File: src/rtl/wsg_pkg.sv
// Shared types and constants for the WSG voice sequencer.
// Latency: n/a (package only).
// Backpressure: n/a (package only).
package wsg_pkg;

  localparam int NUM_VOICES = 3;
  localparam int ACC_W      = 20;
  localparam int ROM_ADDR_W = 8;
  localparam int SAMPLE_W   = 10;
  localparam int WAVE_W     = 3;
  localparam int VOL_W      = 4;
  localparam int NIB_W      = 4;
  localparam int IDX_W      = ROM_ADDR_W - WAVE_W;  // 5-bit waveform step index
  localparam int PROD_W     = NIB_W + VOL_W;        // nibble * volume, max 225

  typedef enum logic [2:0] {IDLE, ADDR, WAIT, MAC, DONE} wsg_state_t;

  typedef logic [ACC_W-1:0] wsg_acc_t;

  // Waveform step index taken from the top bits of a phase accumulator.
  function automatic logic [IDX_W-1:0] rom_index(input wsg_acc_t acc);
    return acc[ACC_W-1 -: IDX_W];
  endfunction

endpackage

File: src/rtl/wsg_tick_div.sv
// Free-running sample-rate divider producing a 1-clk tick strobe.
// Latency: tick asserts while the count sits at TICK_DIV-1, then the count wraps to 0.
// Backpressure: none; the divider never stalls.
//
// Ports:
//   clk, rst : clock and synchronous active-high reset
//   tick     : 1-clk strobe once every TICK_DIV clocks
module wsg_tick_div #(
  parameter int TICK_DIV = 1042
) (
  input  logic clk,
  input  logic rst,
  output logic tick
);

  localparam int CNT_W = $clog2(TICK_DIV);
  localparam logic [CNT_W-1:0] TERM = CNT_W'(TICK_DIV - 1);

  logic [CNT_W-1:0] cnt;

  assign tick = (cnt == TERM);

  always_ff @(posedge clk) begin
    if (rst) begin
      cnt <= '0;
    end else if (tick) begin
      cnt <= '0;
    end else begin
      cnt <= cnt + 1'b1;
    end
  end

endmodule

File: src/rtl/wsg_voice_sequencer.sv
// Time-multiplexes one sound-ROM port and one 4x4 multiplier over three WSG voices, emitting a 10-bit mix per tick.
// Latency: 11 clks from tick to sample_valid (3 voices x ADDR/WAIT/MAC, then DONE).
// Backpressure: none downstream; a tick arriving while busy is dropped and flagged on overrun.
//
// Optional feature macro: WSG_VOICE_MUTE_EN adds mute_mask (bit v mutes voice v+1 in the mix).
//
// Ports:
//   clk, rst             : clock and synchronous active-high reset
//   freq_1/freq_2/freq_3 : phase increments (voices 2/3 are shifted left by 4)
//   wave_1..3, vol_1..3  : waveform select and volume per voice
//   mute_mask            : (WSG_VOICE_MUTE_EN only) per-voice mute, sampled in MAC
//   rom_addr, rom_data   : sound ROM port, data returns 1 clk after the address
//   sample_out           : mixed sample, held between updates
//   sample_valid         : 1-clk pulse when sample_out updates
//   busy                 : high while a sequence is in progress
//   overrun              : 1-clk pulse when a tick is dropped because busy
module wsg_voice_sequencer
  import wsg_pkg::*;
#(
  parameter int TICK_DIV = 1042
) (
  input  logic                  clk,
  input  logic                  rst,
  input  logic [ACC_W-1:0]      freq_1,
  input  logic [15:0]           freq_2,
  input  logic [15:0]           freq_3,
  input  logic [WAVE_W-1:0]     wave_1,
  input  logic [WAVE_W-1:0]     wave_2,
  input  logic [WAVE_W-1:0]     wave_3,
  input  logic [VOL_W-1:0]      vol_1,
  input  logic [VOL_W-1:0]      vol_2,
  input  logic [VOL_W-1:0]      vol_3,
`ifdef WSG_VOICE_MUTE_EN
  input  logic [NUM_VOICES-1:0] mute_mask,
`endif
  output logic [ROM_ADDR_W-1:0] rom_addr,
  input  logic [NIB_W-1:0]      rom_data,
  output logic [SAMPLE_W-1:0]   sample_out,
  output logic                  sample_valid,
  output logic                  busy,
  output logic                  overrun
);

  logic                tick;
  wsg_state_t          state;
  logic [1:0]          v;
  wsg_acc_t            acc [NUM_VOICES];
  logic [SAMPLE_W-1:0] mix;

  // Current-voice selections; inputs are sampled in the cycle they are used.
  logic [WAVE_W-1:0]   sel_wave;
  logic [VOL_W-1:0]    sel_vol;
  wsg_acc_t            sel_acc;
  wsg_acc_t            sel_inc;
  wsg_acc_t            acc_nxt;
  logic [PROD_W-1:0]   prod;
  logic [PROD_W-1:0]   contrib;

  wsg_tick_div #(.TICK_DIV(TICK_DIV)) u_tick_div (
    .clk  (clk),
    .rst  (rst),
    .tick (tick)
  );

  always_comb begin
    sel_wave = '0;
    sel_vol  = '0;
    sel_acc  = '0;
    sel_inc  = '0;
    case (v)
      2'd0: begin
        sel_wave = wave_1;
        sel_vol  = vol_1;
        sel_acc  = acc[0];
        sel_inc  = freq_1;
      end
      2'd1: begin
        sel_wave = wave_2;
        sel_vol  = vol_2;
        sel_acc  = acc[1];
        sel_inc  = {freq_2, 4'h0};
      end
      2'd2: begin
        sel_wave = wave_3;
        sel_vol  = vol_3;
        sel_acc  = acc[2];
        sel_inc  = {freq_3, 4'h0};
      end
      default: ;
    endcase
  end

  // Single shared phase adder; wraps silently mod 2^ACC_W.
  assign acc_nxt = sel_acc + sel_inc;

  // Single shared 4x4 multiplier.
  assign prod = {{VOL_W{1'b0}}, rom_data} * {{NIB_W{1'b0}}, sel_vol};

`ifdef WSG_VOICE_MUTE_EN
  logic sel_mute;
  assign sel_mute = |(mute_mask & (NUM_VOICES'(1) << v));
  assign contrib  = sel_mute ? '0 : prod;
`else
  assign contrib  = prod;
`endif

  always_ff @(posedge clk) begin
    if (rst) begin
      state        <= IDLE;
      v            <= '0;
      mix          <= '0;
      rom_addr     <= '0;
      sample_out   <= '0;
      sample_valid <= 1'b0;
      busy         <= 1'b0;
      overrun      <= 1'b0;
      for (int i = 0; i < NUM_VOICES; i++) begin
        acc[i] <= '0;
      end
    end else begin
      sample_valid <= 1'b0;
      // The divider keeps running; a tick seen outside IDLE is simply lost.
      overrun      <= tick && (state != IDLE);
      case (state)
        IDLE: begin
          mix <= '0;
          v   <= '0;
          if (tick) begin
            state <= ADDR;
            busy  <= 1'b1;
          end
        end
        ADDR: begin
          // Address uses the pre-increment phase.
          rom_addr <= {sel_wave, rom_index(sel_acc)};
          for (int i = 0; i < NUM_VOICES; i++) begin
            if (v == 2'(i)) begin
              acc[i] <= acc_nxt;
            end
          end
          state <= WAIT;
        end
        WAIT: begin
          state <= MAC;
        end
        MAC: begin
          // 3 x 225 = 675 fits in 10 bits, so no saturation is needed.
          mix <= mix + SAMPLE_W'(contrib);
          if (v == 2'(NUM_VOICES - 1)) begin
            state <= DONE;
          end else begin
            v     <= v + 2'd1;
            state <= ADDR;
          end
        end
        DONE: begin
          sample_out   <= mix;
          sample_valid <= 1'b1;
          busy         <= 1'b0;
          state        <= IDLE;
        end
        default: begin
          state <= IDLE;
          busy  <= 1'b0;
        end
      endcase
    end
  end

endmodule

File: config.mk
export PLATFORM = ihp-sg13g2
export DESIGN_NAME = wsg_voice_sequencer
export DESIGN_NICKNAME = d
export VERILOG_FILES = /design/src/rtl/wsg_pkg.sv /design/src/rtl/wsg_tick_div.sv /design/src/rtl/wsg_voice_sequencer.sv
export SDC_FILE = /design/constraint.sdc
export NUM_CORES = 1
export LEC_CHECK = 0
export BUFFER_PORTS_ARGS = -buffer_cell sg13g2_buf_2
export CAP_MARGIN = 40
export CELL_PAD_IN_SITES_DETAIL_PLACEMENT = 0
export CELL_PAD_IN_SITES_GLOBAL_PLACEMENT = 1
export CORE_MARGIN = 24
export CORE_UTILIZATION = 46
export DETAILED_ROUTE_END_ITERATION = 6
export GPL_ROUTABILITY_DRIVEN = 1
export PLACE_DENSITY_LB_ADDON = 0.1
export SLEW_MARGIN = 10
export SYNTH_ARGS = -nofsm -noshare
export SYNTH_HDL_FRONTEND = slang
export SYNTH_SLANG_ARGS = --single-unit
File: constraint.sdc
create_clock -name clk -period 8.3 [get_ports clk]
set_input_delay 2.075 -clock clk [delete_from_list [all_inputs] [get_ports clk]]
set_output_delay 2.075 -clock clk [all_outputs]
set_load 0.1 [all_outputs]
File: ihp-sg13g2_excerpts/config.mk
# From ihp-sg13g2/config.mk (excerpt)
# A value set with ?= is a default, which the design's own settings replace.
export DONT_USE_CELLS += \
sg13g2_lgcp_1 \
sg13g2_sighold \
sg13g2_slgcp_1 \
sg13g2_dfrbp_2
export IO_PLACER_V ?= Metal2
export IO_PLACER_H ?= Metal3
export MIN_ROUTING_LAYER    ?= Metal2
export MAX_ROUTING_LAYER    ?= Metal5
File: ihp-sg13g2_excerpts/tech.lef
# From ihp-sg13g2/lef/sg13g2_tech.lef (excerpt)
LAYER Metal2
  TYPE ROUTING ;
  DIRECTION VERTICAL ;
  PITCH 0.48 ;
  WIDTH 0.20 ;
END Metal2
LAYER Metal3
  TYPE ROUTING ;
  DIRECTION HORIZONTAL ;
  PITCH 0.42 ;
  WIDTH 0.20 ;
END Metal3
LAYER Metal4
  TYPE ROUTING ;
  DIRECTION VERTICAL ;
  PITCH 0.48 ;
  WIDTH 0.20 ;
END Metal4
LAYER Metal5
  TYPE ROUTING ;
  DIRECTION HORIZONTAL ;
  PITCH 0.42 ;
  WIDTH 0.20 ;
END Metal5
# From ihp-sg13g2/lef/sg13g2_stdcell.lef (excerpt)
SITE CoreSite
  CLASS CORE ;
  SIZE 0.48 BY 3.78 ;
END CoreSite
File: ihp-sg13g2_excerpts/setRC.tcl
# From ihp-sg13g2/setRC.tcl (excerpt)
# kohm/um and pF/um, for estimates until the routed wires are extracted.
set_layer_rc -layer Metal2 -resistance 2.53519E-03 -capacitance 1.69121E-04
set_layer_rc -layer Metal3 -resistance 1.54329E-03 -capacitance 1.82832E-04
set_layer_rc -layer Metal4 -resistance 6.31424E-04 -capacitance 1.66454E-04
set_layer_rc -layer Metal5 -resistance 6.84051E-04 -capacitance 8.57431E-05
set_wire_rc -signal -resistance 2.07259E-03 -capacitance 1.73072E-04
set_wire_rc -clock -resistance 2.48603E-03 -capacitance 1.44812E-04
File: ihp-sg13g2_excerpts/cells.lib
/* An excerpt, not the whole library; the values are those that the flow read. It holds, for a
   selection of cell families, the type with the most total area after synthesis. Some cells of the
   worst setup path after layout are included. Some of that path's arcs have their delay table, in
   full. Everything else is left out. */
/* ihp-sg13g2/lib/sg13g2_stdcell_typ_1p20V_25C.lib */
library (sg13g2_stdcell_typ_1p20V_25C) {
  delay_model : table_lookup;
  capacitive_load_unit (1,pf);
  leakage_power_unit : "1pW";
  time_unit : "1ns";
  voltage_unit : "1V";
  input_threshold_pct_fall : 50;
  input_threshold_pct_rise : 50;
  nom_temperature : 25;
  nom_voltage : 1.2;
  output_threshold_pct_fall : 50;
  output_threshold_pct_rise : 50;
  slew_lower_threshold_pct_fall : 20;
  slew_lower_threshold_pct_rise : 20;
  slew_upper_threshold_pct_fall : 80;
  slew_upper_threshold_pct_rise : 80;
  operating_conditions (sg13g2_stdcell_typ_1p20V_25C) {
    process : 1;
    temperature : 25;
    voltage : 1.2;
  }
  lu_table_template (TIMING_DELAY_7x7ds1) {
    variable_1 : input_net_transition;
    variable_2 : total_output_net_capacitance;
  }
  cell (sg13g2_a22oi_1) {
    area : 10.8486;
    cell_leakage_power : 138.865;
    pin (Y) {
      direction : "output";
      function : "!((A1*A2)+(B1*B2))";
    }
    pin (A1) {
      direction : "input";
      capacitance : 0.00310361;
    }
    pin (A2) {
      direction : "input";
      capacitance : 0.00309569;
    }
    pin (B1) {
      direction : "input";
      capacitance : 0.00303787;
    }
    pin (B2) {
      direction : "input";
      capacitance : 0.00301539;
    }
  }
  cell (sg13g2_and4_1) {
    area : 14.5152;
    pin (X) {
      direction : "output";
      function : "(A*B*C*D)";
      timing () {
        related_pin : "B";
        timing_sense : positive_unate;
        timing_type : combinational;
        cell_fall (TIMING_DELAY_7x7ds1) {
          index_1 ("0.0186, 0.0966, 0.174, 0.3294, 0.6408, 1.263, 2.5074");
          index_2 ("0.001, 0.0234, 0.039, 0.0648, 0.108, 0.18, 0.3");
          values ( \
            "0.069027, 0.126704, 0.161655, 0.21889, 0.314599, 0.473541, 0.738497", \
            "0.106531, 0.165229, 0.200373, 0.257705, 0.353365, 0.512293, 0.777106", \
            "0.131452, 0.191854, 0.227064, 0.284519, 0.380124, 0.539298, 0.804158", \
            "0.167432, 0.231837, 0.267211, 0.324783, 0.420678, 0.579639, 0.844704", \
            "0.215501, 0.287487, 0.323903, 0.380821, 0.476645, 0.635543, 0.900492", \
            "0.274934, 0.359727, 0.397831, 0.455039, 0.551265, 0.709485, 0.974221", \
            "0.340357, 0.445713, 0.487522, 0.548319, 0.644209, 0.803527, 1.06868" \
          );
        }
      }
    }
    pin (A) {
      direction : "input";
      capacitance : 0.00236977;
    }
    pin (B) {
      direction : "input";
      capacitance : 0.00249579;
    }
    pin (C) {
      direction : "input";
      capacitance : 0.00249119;
    }
    pin (D) {
      direction : "input";
      capacitance : 0.00249915;
    }
  }
  cell (sg13g2_dfrbpq_1) {
    area : 48.9888;
    cell_leakage_power : 510.516;
    pin (Q) {
      direction : "output";
      function : "IQ";
    }
    pin (CLK) {
      direction : "input";
      capacitance : 0.00276968;
    }
    pin (D) {
      direction : "input";
      capacitance : 0.00141962;
    }
    pin (RESET_B) {
      direction : "input";
      capacitance : 0.00508666;
    }
    ff (IQ,IQN) {
      clear : "RESET_B'";
      clocked_on : "CLK";
      next_state : "D";
    }
  }
  cell (sg13g2_mux2_1) {
    area : 18.144;
    cell_leakage_power : 246.339;
    pin (X) {
      direction : "output";
      function : "(!S*A0)+(S*A1)";
    }
    pin (A0) {
      direction : "input";
      capacitance : 0.00278055;
    }
    pin (A1) {
      direction : "input";
      capacitance : 0.00288461;
    }
    pin (S) {
      direction : "input";
      capacitance : 0.00505031;
    }
  }
  cell (sg13g2_nor4_2) {
    area : 21.7728;
    pin (Y) {
      direction : "output";
      function : "!(A+B+C+D)";
      timing () {
        related_pin : "B";
        timing_sense : negative_unate;
        timing_type : combinational;
        cell_rise (TIMING_DELAY_7x7ds1) {
          index_1 ("0.0186, 0.0966, 0.174, 0.3294, 0.6408, 1.263, 2.5074");
          index_2 ("0.001, 0.0468, 0.078, 0.1296, 0.216, 0.36, 0.6");
          values ( \
            "0.106402, 0.381209, 0.565723, 0.870422, 1.38039, 2.23012, 3.64633", \
            "0.131772, 0.407908, 0.592791, 0.898184, 1.40872, 2.25888, 3.6756", \
            "0.148284, 0.429142, 0.614416, 0.91995, 1.43094, 2.28123, 3.69725", \
            "0.171035, 0.469407, 0.655678, 0.961455, 1.47611, 2.32276, 3.73989", \
            "0.198486, 0.541047, 0.735455, 1.04524, 1.55715, 2.40812, 3.82583", \
            "0.229612, 0.652975, 0.869757, 1.19948, 1.724, 2.5772, 3.99471", \
            "0.283305, 0.82364, 1.08197, 1.45514, 2.02385, 2.90841, 4.33699" \
          );
        }
      }
    }
    pin (A) {
      direction : "input";
      capacitance : 0.00575888;
    }
    pin (B) {
      direction : "input";
      capacitance : 0.00571716;
    }
    pin (C) {
      direction : "input";
      capacitance : 0.00567206;
    }
    pin (D) {
      direction : "input";
      capacitance : 0.00553397;
    }
  }
}
Word level (Yosys, flattened, before mapping)
Memories as Yosys holds them, arrays and structs flattened. Cells that the tools add are included.

Memories: 1. Input port bits: 79. Bits in writable memories: 60. Flip-flop bits (word level): 47. Output and inout bits: 21.

Memories: acc (depth 3, width 20, read ports 3, clocked after memory_dff 0, wr ports 3, RTL line wsg_voice_sequencer.sv:47) `wsg_acc_t acc [NUM_VOICES];`.

Equality and inequality tests: 9. Reductions and logical operators: 9. $add $sub $neg: 4. $mul: 1. Multiplexer cells: 30. Bitwise logic cells: 4.

Operators with widths (number): case mux 20 bit (3 select lines) (2); 2-to-1 mux 20 bit (3); adder 20 bit (1); case mux 10 bit (2 select lines) (1); 2-to-1 mux 1 bit (16); case mux 3 bit (4 select lines) (1); case mux 4 bit (3 select lines) (1); adder 11 x 1 -> 11 bit (second input constant) (1); equality test 11 bit (second input constant) (1); adder 10 x 8 -> 10 bit (1); case mux 3 bit (3 select lines) (1); multiplier 4 x 4 -> 8 bit (1); equality test 3 x 2 -> 1 bit (second input constant) (2); 2-to-1 mux 3 bit (2); inequality test 2 bit (second input constant) (2); case mux 2 bit (2 select lines) (1); AND reduction 2 bit (2); equality test 3 x 1 -> 1 bit (second input constant) (1); equality test 3 bit (second input constant) (1); zero test 3 bit (1); bitwise OR 1 bit (3); nonzero test 3 bit (1); OR reduction 3 bit (1); adder 2 x 1 -> 2 bit (second input constant) (1); 9 further kinds (9).

Longest topological paths before layout
Word-level depth: 6. Depth in mapped cells: 18. Depth with buffers taken out: 13.

By module
A second synthesis with hierarchy kept.

Cell total of the unflattened synthesis: 893. Area total of the unflattened synthesis: 13587.9 µm².

By module, submodules not included: wsg_voice_sequencer (cells an instance 834, sequential area each 4702.9 µm², area each 12593.6 µm², instances 1); wsg_tick_div (cells an instance 59, sequential area each 538.9 µm², area each 994.3 µm², instances 1).

Worst setup path after synthesis
OpenSTA, ideal clock, no wires.

Path kind: input-to-reg. Start: input rom_data[1]. End: register mix[7]. Cell stages on the path: 17. Arrival time: 3.912 ns. Path buffers: 4. Library setup time: 0.126 ns. Setup slack: 4.262 ns. Required time: 8.174 ns. Path through: buf_8 > and2_1 > a22oi_1 > buf_4 > a22oi_1 > buf_4 > or3_1 > buf_2 > a22oi_1 > or3_1 > nand3b_1 > a21oi_2 > nand4_1 > a221oi_1 > xnor2_1 > mux2_1 > a21oi_1.

Cells in the longest elaborated chain, start to end: 3.

RTL lines: from (decl) (RTL line wsg_voice_sequencer.sv:37) `input logic [NIB_W-1:0] rom_data,`; multiplier 4 x 4 -> 8 bit (RTL line wsg_voice_sequencer.sv:97) `assign prod = {{VOL_W{1'b0}}, rom_data} * {{NIB_W{1'b0}}, sel_vol};`; adder 10 x 8 -> 10 bit (RTL line wsg_voice_sequencer.sv:148) `mix <= mix + SAMPLE_W'(contrib);`; case mux 10 bit (2 select lines) (RTL line wsg_voice_sequencer.sv:124) `case (state)`; to (signal assigned) (RTL line wsg_voice_sequencer.sv:148); to (decl) (RTL line wsg_voice_sequencer.sv:48) `logic [SAMPLE_W-1:0] mix;`.

Every way passes these cells. A chain may end at the register's enable or synchronous reset.

Worst setup path after layout
Start: input vol_3[3]. End: register mix[8].

Cells in the longest elaborated chain, start to end: 4.

RTL lines: from (decl) (RTL line wsg_voice_sequencer.sv:32) `input logic [VOL_W-1:0] vol_3,`; case mux 4 bit (3 select lines) (RTL line wsg_voice_sequencer.sv:70) `case (v)`; multiplier 4 x 4 -> 8 bit (RTL line wsg_voice_sequencer.sv:97); adder 10 x 8 -> 10 bit (RTL line wsg_voice_sequencer.sv:148); case mux 10 bit (2 select lines) (RTL line wsg_voice_sequencer.sv:124).

Every way passes these cells.

Use of the excerpt's cells after synthesis
Instances and area: dfrbpq_1 (number 107, total area 5241.8 µm²); mux2_1 (number 83, total area 1506.0 µm²); a22oi_1 (number 73, total area 791.9 µm²); nor4_2 (number 4, total area 87.1 µm²); and4_1 (number 5, total area 72.6 µm²); types not in the excerpt (32) (number 652, total area 6214.3 µm²); total (number 924, total area 13913.7 µm²).

Slew, load and delay along the final worst setup path
With extracted wires. A load is pins plus wire; the timer also models wire resistance, so a delay can differ from the table's value at that load.

Path kind: input-to-reg. Arrival at the input port: 2.0750 ns.

Arcs: buf_2 (arc A->X, transitions fall->fall, wire delay to the input 0.0001 ns, slew at the input 0.0001 ns, fanout 1, load 0.0045 pF, arc delay 0.0571 ns); mux2_1 (arc A1->X, transitions fall->fall, wire delay to the input 0.0000 ns, slew at the input 0.0199 ns, fanout 3, load 0.0126 pF, arc delay 0.1360 ns); mux2_1 (arc A0->X, transitions fall->fall, wire delay to the input 0.0002 ns, slew at the input 0.0615 ns, fanout 2, load 0.0076 pF, arc delay 0.1368 ns); buf_1 (arc A->X, transitions fall->fall, wire delay to the input 0.0001 ns, slew at the input 0.0473 ns, fanout 8, load 0.0292 pF, arc delay 0.1333 ns); buf_1 (arc A->X, transitions fall->fall, wire delay to the input 0.0001 ns, slew at the input 0.0961 ns, fanout 8, load 0.0327 pF, arc delay 0.1623 ns); and4_1 (arc B->X, transitions fall->fall, wire delay to the input 0.0003 ns, slew at the input 0.1071 ns, fanout 1, load 0.0041 pF, arc delay 0.1180 ns); o21ai_1 (arc A1->Y, transitions fall->rise, wire delay to the input 0.0000 ns, slew at the input 0.0307 ns, fanout 1, load 0.0034 pF, arc delay 0.0882 ns); nand4_1 (arc A->Y, transitions rise->fall, wire delay to the input 0.0000 ns, slew at the input 0.0757 ns, fanout 8, load 0.0392 pF, arc delay 0.3844 ns); nor4_2 (arc A->Y, transitions fall->rise, wire delay to the input 0.0008 ns, slew at the input 0.4449 ns, fanout 1, load 0.0062 pF, arc delay 0.2199 ns); nor4_2 (arc A->Y, transitions rise->fall, wire delay to the input 0.0000 ns, slew at the input 0.1377 ns, fanout 6, load 0.0245 pF, arc delay 0.1131 ns); o21ai_1 (arc A2->Y, transitions fall->rise, wire delay to the input 0.0004 ns, slew at the input 0.0790 ns, fanout 2, load 0.0102 pF, arc delay 0.1481 ns); nand4_1 (arc D->Y, transitions rise->fall, wire delay to the input 0.0001 ns, slew at the input 0.1479 ns, fanout 1, load 0.0048 pF, arc delay 0.1520 ns); a221oi_1 (arc B1->Y, transitions fall->rise, wire delay to the input 0.0000 ns, slew at the input 0.1048 ns, fanout 3, load 0.0184 pF, arc delay 0.2831 ns); nand2_1 (arc B->Y, transitions rise->fall, wire delay to the input 0.0004 ns, slew at the input 0.2859 ns, fanout 3, load 0.0102 pF, arc delay 0.1468 ns); and4_1 (arc D->X, transitions fall->fall, wire delay to the input 0.0001 ns, slew at the input 0.1052 ns, fanout 1, load 0.0076 pF, arc delay 0.1363 ns); nor4_2 (arc B->Y, transitions fall->rise, wire delay to the input 0.0001 ns, slew at the input 0.0373 ns, fanout 1, load 0.0036 pF, arc delay 0.1282 ns).

Arrival time: 4.6216 ns. Required time: 8.4627 ns. Setup slack: 3.8411 ns.

==> metrics.yaml <==
outcome: "complete, but fails checks"
violations: "max-fanout violations"
grt_max_degree: 17
ys_ff_latch: 107
max_freq_mhz: 224
netlist-cell-type-count: 37
gp_congestion: 0.550
grt_pass1_vias: 7105
switching_share_pct: 19.3
ctsResizeCount: 0
dp_slack_ps: 3530
avgSynthCellArea_um2: 15.1
post_drt_wl_per_cell_um: 24.3
powerDensity_mw_per_mm2: 83.5
comb_power_share_pct: 12.4
power_uw: 1340
via_count: 6666
finalWirelength_mm: 27.5
hp-class: "reg -> reg"
worst_slack_ps: 3840
synth_area_mm2: 0.0139
rr_startpoint: "v[1]"
place_area_mm2: 0.0152
start_util_pct: 47.1
synth-seq-area-share_pct: 37.7
fin_crit_sh_pct: 53.7
detail-route-antenna-nets: 0
drv_fanout: 1
syn2layout_area_growth_pct: 15.0
period_needed_ps: 4460
post-cts-setup-buffers: 0
rows: 45
antenna_cells: 0
drive_gt1_share_pct: 11.6
end_kind: "register"
hold_buffers: 0
ff2ff_path_depth: 16
grt_antenna_before_repair: 0
critPathKind: "in -> reg"
crit_path_start_kind: "input pin"
path_max_fanout: 8
synth_most_common_cell: "dfrbpq_1"
dr.first_iter.drc_count: 232
clkPwrFrac_pct: 33.0
dieArea_mm2: 0.0493
cp-endpoint: "mix[8]"
p_int_uw: 1080
die_h_um: 222
synthFlopType: "dfrbpq_1"
syn_inst: 924
tap_cells: 0
critPathArrivalTime_ps: 4620
clock_sinks: 107
rsz0062_at_grt: "false"
fin_nets: 1206
cap_violations: 0
path_common_cell: "nor4_2"
synthTopCellsByArea: "dfrbpq_1 (38%), mux2_1 (11%), a22oi_1 (5.7%), nor2_1 (5.1%), xnor2_1 (4.7%)"
reg2reg_to: "mix[8]"
avgViaCountPerCell: 5.90
max_slew_margin_pct: 77.3
critPathLaunch: "vol_3[3]"
gr-total-overflow: 0
clk_latency_ps: 300
dpl.hpwl_mm: 22.0
yosys-top-cells-count: "dfrbpq_1 (107), nor2_1 (98), mux2_1 (83)"
crit_path_cell_trace: "buf_2 > mux2_1 > mux2_1 > buf_1 > buf_1 > and4_1 > o21ai_1 > nand4_1 > nor4_2 > nor4_2 > o21ai_1 > nand4_1 > a221oi_1 > nand2_1 > and4_1 > nor4_2"
dr.pass1.iters: 5
setup_viol: 0
cts_root_buf: "buf_8"
tns_ps: 0
num_io_pins: 100
tightest_slew_ps: 569
slew_violations: 0
cp.required_ps: 8460
drc: 0
cts_buffer_depth: 2
grt_pass1_wl_mm: 43.7
worst_path_max_delay_cell: "nand4_1"
cts_max_level: 4
r2r_setup_slack_ps: 4960
ys_warn_count: 1
fin_worst_skew_ps: 7.79
p_seq_share_pct: 54.7
leakage_uw: 0.918
clk_pin_slew_worst_paths_ps: 30
cts_tree: "built"
die_w_um: 222
numCtsBuffers: 17
portBuffers: 99
fin_area_mm2: 0.0160
synth_top_area_share_pct: 37.7
slowest_delay_ps: 380
max-vdd-ir-drop_v: 0.00214
p_sw_uw: 257
hold_viol: 0
core_mm2: 0.0296
holdWs_ps: 282
synth_top_area_cell: "dfrbpq_1"
track_usage_pct: 7.52
registers in the layout, summed over array words and instances, names as in the netlist:
signal	count
sample_valid	1
v	2
rom_addr	8
mix	10
overrun	1
acc	60
busy	1
state	3
u_tick_div.cnt	11
sample_out	10
through the flow:
step | cells | utilization, %
floorplan | 1030 | -
global route | 1130 | 54.1
CTS | 1130 | 54.1
detailed placement | 1108 | 51.5
finish | 1130 | 54.1
global placement | 1108 | 51.5
area by class of cell:
type	count	area [um2]
fillers	1725	13600
multi-input cells	699	7670
flip-flops and latches	107	5240
repair buffers	162	1360
tie cells	107	777
clock buffers	17	749
inverters	33	180
clock inverters	5	27.2
worst max-delay path, delay by kind of cell:
| family | cells | cell delay, ps |
|---|---|---|
| AO/OA/AOI/OAI | 3 | 520 |
| buffers and inverters | 3 | 350 |
| multiplexers | 2 | 280 |
| AND/OR/NAND/NOR | 8 | 1400 |
power groups by stage:
stage / combinational (uW) / clock [uW] / sequential (uW)
after global placement: 163 / 0 / 737
after floorplan: 110 / 0 / 753
final: 165 / 440 / 730
after global routing: 183 / 467 / 731
after CTS: 165 / 448 / 730
after detailed placement: 164 / 0 / 737
worst min path at each step:
stage	slack, ps	startpoint	end	cells past startpoint
floorplan	260	acc[0][20]	acc[0][20]	1
global placement	270	acc[0][21]	acc[0][21]	1
detailed placement	280	acc[0][21]	acc[0][21]	1
CTS	290	acc[0][23]	acc[0][23]	1
global route	290	acc[0][23]	acc[0][23]	1
finish	280	acc[0][23]	acc[0][23]	1
cells in the final DEF (no fill, tap or decap), types with 45 or more instances in the layout:
cell and count:
a21oi_1 45, a22oi_1 73, buf_1 63, buf_2 99, dfrbpq_1 107, mux2_1 83, nand2_1 79, nor2_1 98
o21ai_1 59, tiehi 107, xnor2_1 45
metal layers:
layer   vias to the layer above  part of all wire [%]  routed length [um]  track usage, %
Metal1                     3618                     -                   -               -
Metal5                        -                     0                   0               0
Metal2                     2987                    49               13600            17.1
Metal4                        0                   1.2                 324               0
Metal3                       61                    49               13600            13.3
cells by family after synthesis:
kind of cell    after synthesis  synth area share, %
compound gates              221                 16.7
mux                          85                 11.1
xor+xnor                     63                 6.57
other cells                   1               0.0522
flops                       107                 37.7
buf+inv                     117                 7.17
simple gates                330                 20.7
No activity file was read; power rests on OpenSTA's default activity.
